--- config.mk ---
export PLATFORM = asap7
export DESIGN_NAME = dcache_ctrl
export DESIGN_NICKNAME = d
export VERILOG_FILES = /design/src/rtl/cpu_pkg.sv /design/src/rtl/dcache_sram.sv /design/src/rtl/dcache_ctrl.sv
export SDC_FILE = /design/constraint.sdc
export NUM_CORES = 2
export LEC_CHECK = 0
export BUFFER_PORTS_ARGS = -buffer_cell BUFx4_ASAP7_75t_R
export CAP_MARGIN = 10
export CORE_MARGIN = 0.75
export CORE_UTILIZATION = 60
export CORNER = WC
export DETAILED_ROUTE_END_ITERATION = 10
export PLACE_DENSITY = 0.86
export SYNTH_ARGS = -nofsm -noshare
export SYNTH_HDL_FRONTEND = slang
export SYNTH_HIERARCHICAL = 1
export SYNTH_MINIMUM_KEEP_SIZE = 0
export SYNTH_SLANG_ARGS = --single-unit
--- constraint.sdc ---
# times in ps, capacitances in fF
create_clock -name clk_i -period 1880 [get_ports clk_i]
set_input_delay 564 -clock clk_i [delete_from_list [all_inputs] [get_ports clk_i]]
set_output_delay 564 -clock clk_i [all_outputs]
set_load 10 [all_outputs]
--- src/rtl/cpu_pkg.sv ---
// Shared pipeline types: data-cache controller states and default line geometry.
package cpu_pkg;
  typedef enum logic [1:0] {IDLE, WB, FILL} dcache_state_t;

  localparam int DC_LINES  = 32;
  localparam int DC_IDX_W  = $clog2(DC_LINES);
  localparam int DC_TAG_W  = 30 - DC_IDX_W;
  localparam int DC_LINE_W = 2 + DC_TAG_W + 32;
endpackage

--- src/rtl/dcache_sram.sv ---
// Line storage for the direct-mapped data cache: async read, sync write,
// valid/dirty cleared by reset (tag/data left uninitialised).
module dcache_sram
  import cpu_pkg::*;
#(
  parameter  int LINES = DC_LINES,
  localparam int IDX_W = $clog2(LINES),
  localparam int TAG_W = 30 - IDX_W
) (
  input  logic             clk_i,
  input  logic             rst_i,
  input  logic [IDX_W-1:0] idx_i,
  output logic             valid_o,
  output logic             dirty_o,
  output logic [TAG_W-1:0] tag_o,
  output logic [31:0]      data_o,
  input  logic             we_i,
  input  logic             dirty_i,
  input  logic [TAG_W-1:0] tag_i,
  input  logic [31:0]      data_i
);
  logic [LINES-1:0] valid_q, dirty_q;
  logic [TAG_W-1:0] tag_q  [LINES];
  logic [31:0]      data_q [LINES];

  assign valid_o = valid_q[idx_i];
  assign dirty_o = dirty_q[idx_i];
  assign tag_o   = tag_q[idx_i];
  assign data_o  = data_q[idx_i];

  always_ff @(posedge clk_i or negedge rst_i) begin
    if (!rst_i) begin
      valid_q <= '0;
      dirty_q <= '0;
    end else if (we_i) begin
      valid_q[idx_i] <= 1'b1;
      dirty_q[idx_i] <= dirty_i;
    end
  end

  always_ff @(posedge clk_i) begin
    if (we_i) begin
      tag_q[idx_i]  <= tag_i;
      data_q[idx_i] <= data_i;
    end
  end
endmodule

--- src/rtl/dcache_ctrl.sv ---
// Direct-mapped write-back/write-allocate D-cache controller: hits in the
// access cycle, misses stall the pipeline through a write-back/refill handshake.
module dcache_ctrl
  import cpu_pkg::*;
#(
  parameter int LINES = DC_LINES
) (
  input  logic        clk_i,
  input  logic        rst_i,
  input  logic        cpu_req_i,
  input  logic        cpu_we_i,
  input  logic [31:0] cpu_addr_i,
  input  logic [31:0] cpu_data_i,
  output logic [31:0] cpu_data_o,
  output logic        hold_o,
  output logic        mem_req_o,
  output logic        mem_we_o,
  output logic [31:0] mem_addr_o,
  output logic [31:0] mem_data_o,
  input  logic [31:0] mem_data_i,
  input  logic        mem_ack_i
);
  localparam int IDX_W = $clog2(LINES);
  localparam int TAG_W = 30 - IDX_W;

  dcache_state_t state_q, state_d;

  logic [IDX_W-1:0] idx;
  logic [TAG_W-1:0] tag;
  logic             l_valid, l_dirty, hit;
  logic [TAG_W-1:0] l_tag;
  logic [31:0]      l_data;
  logic             wr_en, wr_dirty;
  logic [31:0]      wr_data;
  logic             unused_addr;

  assign idx         = cpu_addr_i[IDX_W+1:2];
  assign tag         = cpu_addr_i[31:IDX_W+2];
  assign hit         = cpu_req_i & l_valid & (l_tag == tag);
  assign unused_addr = &{1'b0, cpu_addr_i[1:0]};

  dcache_sram #(.LINES(LINES)) u_sram (
    .clk_i   (clk_i),
    .rst_i   (rst_i),
    .idx_i   (idx),
    .valid_o (l_valid),
    .dirty_o (l_dirty),
    .tag_o   (l_tag),
    .data_o  (l_data),
    .we_i    (wr_en),
    .dirty_i (wr_dirty),
    .tag_i   (tag),
    .data_i  (wr_data)
  );

  always_ff @(posedge clk_i or negedge rst_i) begin
    if (!rst_i) state_q <= IDLE;
    else        state_q <= state_d;
  end

  // Reset forces state to IDLE asynchronously; gating the IDLE miss term with
  // rst_i keeps hold_o low while reset is held even if cpu_req_i is high.
  always_comb begin
    state_d    = state_q;
    hold_o     = 1'b0;
    mem_req_o  = 1'b0;
    mem_we_o   = 1'b0;
    mem_addr_o = '0;
    mem_data_o = '0;
    cpu_data_o = '0;
    wr_en      = 1'b0;
    wr_dirty   = 1'b0;
    wr_data    = cpu_data_i;
    case (state_q)
      IDLE: begin
        if (hit) begin
          cpu_data_o = l_data;
          wr_en      = cpu_we_i;
          wr_dirty   = 1'b1;
        end else if (cpu_req_i) begin
          hold_o  = rst_i;
          state_d = (l_valid & l_dirty) ? WB : FILL;
        end
      end
      WB: begin
        hold_o     = 1'b1;
        mem_req_o  = 1'b1;
        mem_we_o   = 1'b1;
        mem_addr_o = {l_tag, idx, 2'b00};
        mem_data_o = l_data;
        if (mem_ack_i) state_d = FILL;
      end
      FILL: begin
        hold_o     = 1'b1;
        mem_req_o  = 1'b1;
        mem_addr_o = {cpu_addr_i[31:2], 2'b00};
        if (mem_ack_i) begin
          wr_en    = 1'b1;
          wr_dirty = 1'b0;
          wr_data  = mem_data_i;
          state_d  = IDLE;
        end
      end
      default: state_d = IDLE;
    endcase
  end
endmodule

### Word level (Yosys, flattened, before mapping)

Memories as Yosys holds them, arrays and structs flattened.
Cells that the tools add are included.

* order comparisons: 2
* equality and inequality tests: 7
* mux-type cells: 31
* bitwise gates (word level): 4
* reductions and logical operators: 4

Operator list (count)
* $mux W32: 5
* $pmux W32 S2: 1
* $bwmux W32: 1
* $or A32 B32 Y32: 1
* $eq A25 B25 Y1: 1
* $mux W1: 13
* $bmux W1 S5: 2
* $mux W2: 5
* $ne A2 B2 Y1 const B: 4
* $lt A5 B6 Y1 const B: 1
* $pmux W2 S3: 1
* $demux W1 S5: 1
* $ge A5 B1 Y1 const B: 1
* $pmux W1 S2: 2
* $reduce_and A4 Y1: 1
* $and A1 B1 Y1: 3
* $eq A2 B1 Y1 const B: 1
* $eq A2 B2 Y1 const B: 1
* $logic_not A2 Y1: 1
* $reduce_or A2 Y1: 1
* $logic_and A1 B1 Y1: 1

* flip-flop bits (word level): 66
* memory bits (writable): 1824
* input port bits: 101
* memories kept: 2

Memory list
* u_sram.data_q: words 32, bits a word 32, rd ports 1, clocked after memory_dff 0, wr ports 1, RTL line dcache_sram.sv:24 `logic [31:0] data_q [LINES];`
* u_sram.tag_q: words 32, bits a word 25, rd ports 1, clocked after memory_dff 0, wr ports 1, RTL line dcache_sram.sv:23 `logic [TAG_W-1:0] tag_q [LINES];`

### Logic depth before layout (Yosys ltp)

* depth after elaboration: 8
* depth in mapped cells: 23
* depth with buffers taken out: 16

### By module

Netlist, hierarchy kept.

Modules (own cells, without submodules)
* dcache_sram: instances 1, cells each 9801, area an instance 1227.898 um^2, sequential area each 556.140 um^2
* dcache_ctrl: instances 1, cells each 266, area an instance 27.425 um^2, sequential area each 0.758 um^2

### Worst setup path before layout

OpenSTA, ideal clock, no wires.

* path type: input-to-output
* start: in cpu_addr_i[4]
* end: out hold_o
* arrival time: 1263.7 ps
* path slack: 52.3 ps
* stages: 14
* path buffers: 4
* cells stage by stage: BUFx6f BUFx6f AND3x1 BUFx3 BUFx2 OA211x2 OR4x1 OR4x1 XOR2x2 OR4x1 OR5x1 OR3x2 OR4x1 AO21x1

* elaborated cells on any way between the ends: 8

RTL lines
* from (decl): RTL line dcache_ctrl.sv:12 `input logic [31:0] cpu_addr_i,`
* $mem_v2 Z32 W25
* named net l_tag[22]: RTL line dcache_ctrl.sv:31 `logic [TAG_W-1:0] l_tag;`
* $eq A25 B25 Y1: RTL line dcache_ctrl.sv:39 `assign hit = cpu_req_i & l_valid & (l_tag == tag);`
* $and A1 B1 Y1: RTL line dcache_ctrl.sv:39
* $mux W1: RTL line dcache_ctrl.sv:76 `if (hit) begin`
* $pmux W1 S2: RTL line dcache_ctrl.sv:74 `case (state_q)`
* to (decl): RTL line dcache_ctrl.sv:15 `output logic hold_o,`

The timed path passes the listed nets, and every way through them passes these cells. The select of a mux whose other input is x is not followed.

### Final worst setup path

* start: in cpu_addr_i[3]
* end: out hold_o

The elaborated chain is that of the path after synthesis.

==> results.py <==
metrics = {
    "status": {
        "run_status": "finished with violations",
        "violations": "negative setup slack",
    },
    "finish": {
        "final_cell_area_sq_um": 1330,
        "areaGrowthSynthToFinish_pct": 5.77,
        "n_antenna_cell": 0,
        "final_nets": 9975,
        "layout-drive-gt1-share_pct": 20.0,
    },
    "place": {
        "port_buffers": 195,
        "dpl_cell_area_sq_um": 1260,
        "place_congestion": 0.600,
        "place_ws_ps": -91.9,
        "hpwl_um": 18600,
    },
    "sta": {
        "whs_ps": 81.5,
        "worst_slack_ps": -61.1,
        "min_period_ps": 1941,
        "hold_viol_final": 0,
        "fmax_mhz": 515,
        "slew_violations": 0,
        "period_share_pct": 103,
        "worst_slew_pin_slew_ps": 298,
        "setup-tns-final_ps": -1636,
        "final-setup-viol-count": 33,
        "rsz0062_at_grt": "yes",
        "relSlewSlack_pct": 6.93,
        "clock_skew_ps": 22.5,
    },
    "grt": {
        "grt_pass1_wl_um": 46200,
        "grt_pass1_vias": 81300,
        "grt_util_all_layers_pct": 16.4,
        "grt-ovfl-total": 0,
        "grt_max_degree": 93,
    },
    "power": {
        "total_power_uw": 2980,
        "vdd_drop_max_mv": 1.07,
        "leakage_uw": 17.2,
        "power.density_nw_per_um2": 2250,
    },
    "yosys": {
        "postSynthAreaPerCell_sq_um": 0.125,
        "synth-seq-cells": 1890,
        "yosysWarnings": 33,
        "synthCells": 10100,
        "async_reset_ff_share_pct": 3.49,
        "synth_cell_types": 36,
        "synth_area_sq_um": 1260,
        "yosysSeqAreaShare_pct": 44.4,
        "synth_flop_cell": "DFFHQNx1",
    },
    "drt": {
        "via_count": 91500,
        "drtAntennaViolNets": 0,
        "wl_per_cell_um": 3.06,
        "firstDrtPassIters": 4,
        "routed_wl_um": 31700,
        "drc": 0,
        "vias_per_cell": 8.82,
        "drt-initial-drc-count": 2889,
    },
    "worst_hold_path": {
        "hold-path-cell-count": 1,
        "min_from": "u_sram/data_q[18][31]",
        "hold_path.class": "reg2reg",
    },
    "floorplan": {
        "placementRows": 169,
        "core-area_sq_um": 2080,
        "start_util_pct": 60.2,
        "die-area_sq_um": 2230,
        "die_x_um": 47.2,
        "fp.dieH_um": 47.2,
        "ioPinCount": 200,
    },
    "setup_path": {
        "required_ps": 1316,
        "endpoint_kind": "output pin",
        "worst-setup-path-type": "in2out",
        "reg2reg_from": "u_sram/tag_q[18][22]",
        "crit_path_max_fanout": 26,
        "worstPathArrival_ps": 1377,
        "r2r_cells": 17,
        "cp-startpoint": "cpu_addr_i[3]",
        "crit_path_start_kind": "input port",
    },
    "clock_tree": {
        "clockBufferDepth": 3,
        "numCtsBuffers": 100,
        "clkTransAtPathRegs_ps": 22,
        "cts.sinks": 1890,
        "cts_root_buffer": "BUFx16f",
        "clk_latency_ps": 148,
        "cts_tree": "built",
        "htreeDepth": 3,
        "cts_hold_buf": 0,
    },
    "run": {
        "max_cap_violations": 0,
    },
}
timing repair:
| action | CTS | global route |
|---|---|---|
| gates resized for setup | 165 | 49 |
| gates cloned | 3 | 2 |
| pin swaps | 32 | 31 |
| endpoints found under the setup margin | 36 | 42 |
| setup buffers | 19 | 8 |
final cells by class:
type	instances	area [sq um]
fill	9237	757
tie	68	2.97
clock buffer	155	54.9
multi-input combinational	6205	582
inverter	973	42.8
timing repair buffer	636	73.2
clock inverter	27	3.09
tap	423	12.3
sequential	1890	557
worst max-delay path: stages:
cell     delay (ps)
BUFx12           36
BUFx6f           70
NAND2x1          19
OA211x2          58
OR4x1            69
OR4x1            69
XOR2x2           50
OR4x1            52
OR5x1            81
OR3x2            74
OR4x1            84
AO21x2           60
BUFx6f           41
cell usage in the layout, fill, tap and decap left out, types with 4 or more instances in the layout:
cell type       n
XOR2x2         10
BUFx4f         23
OA21x2         68
OAI21x1         5
BUFx10         14
INVx5           6
BUFx6f        108
AND3x4          4
BUFx2         199
OA211x2       944
BUFx4         157
OR4x1         302
AND4x1          4
NAND2x1      1034
BUFx12f        52
BUFx3          73
NOR2x2          4
TIEHIx1        66
AND2x4         35
OAI22x1         6
INVx1         966
DFFHQNx1     1824
AND2x2         75
AND3x1        770
OR2x2           9
AO21x1       1840
BUFx5          46
AO22x1         32
AND4x2          8
INVx3          18
BUFx16f         9
BUFx24        109
DFFASRHQNx1    66
NOR2x1       1043
INVx2           4
registers in the layout, summed over array words and instances (netlist names):
register	flops
u_sram/valid_q	32
state_q	2
u_sram/dirty_q	32
u_sram/data_q	1024
u_sram/tag_q	800
metal layers:
layer	wire (um)	track usage [%]	up-vias	share of wire [%]
M2	9520	38.1	48900	30
M1	-	-	33200	-
M7	9	0.0322	-	0.028
M3	15300	33.8	8665	48
M4	5730	4.22	843	18
M5	1160	4.01	25	3.7
M6	27	0	4	0.085
metrics by stage:
step	utilization [%]	cells
2_1_floorplan	-	10100
3_3_place_gp	60.3	10200
3_5_place_dp	60.3	10200
4_1_cts	63.5	10400
5_1_grt	63.7	10400
6_report	63.7	10400
worst paths after layout:
check / to / slack [ps]
max in group asynchronous: u_sram/dirty_q[18] / 1232
setup reg to reg: u_sram/tag_q[30][16] / 667
min in group asynchronous: u_sram/valid_q[30] / 441
hold reg to reg: u_sram/data_q[18][31] / 82
hold / removal: u_sram/data_q[18][31] / 82
setup / recovery: hold_o / -61
power by group:
| group | leakage [uW] | switching, uW | internal [uW] |
|---|---|---|---|
| clock network | 1.26 | 331 | 518 |
| registers | 5.74 | 153 | 1350 |
| logic | 10.2 | 287 | 323 |
synthesized netlist by cell type (all sizes together), types with 11 or more instances:
library cell | number | area, sq um
INV | 973 | 42.6
DFFHQN | 1824 | 532
OA21 | 68 | 6.94
OA211 | 944 | 110
AND3 | 777 | 68.0
NAND2 | 1034 | 90.5
AO21 | 1841 | 161
DFFASRHQN | 66 | 25.0
BUF | 997 | 75.0
NOR2 | 1047 | 91.8
AND4 | 11 | 1.17
AO22 | 32 | 4.20
AND2 | 110 | 11.4
OR4 | 303 | 30.9
cell families (layout without fill, tap and decap cells):
| family | count (synthesis) | in the layout | synth area share (%) |
|---|---|---|---|
| AND/OR/NAND/NOR | 3296 | 3297 | 23.5 |
| AO/OA/AOI/OAI | 2898 | 2898 | 22.6 |
| buffers and inverters | 1970 | 1791 | 9.37 |
| flip-flops | 1890 | 1890 | 44.4 |
| XOR/XNOR | 10 | 10 | 0.128 |
| other | 3 | 68 | 0.0105 |
Power figures use the tool's default switching activity.
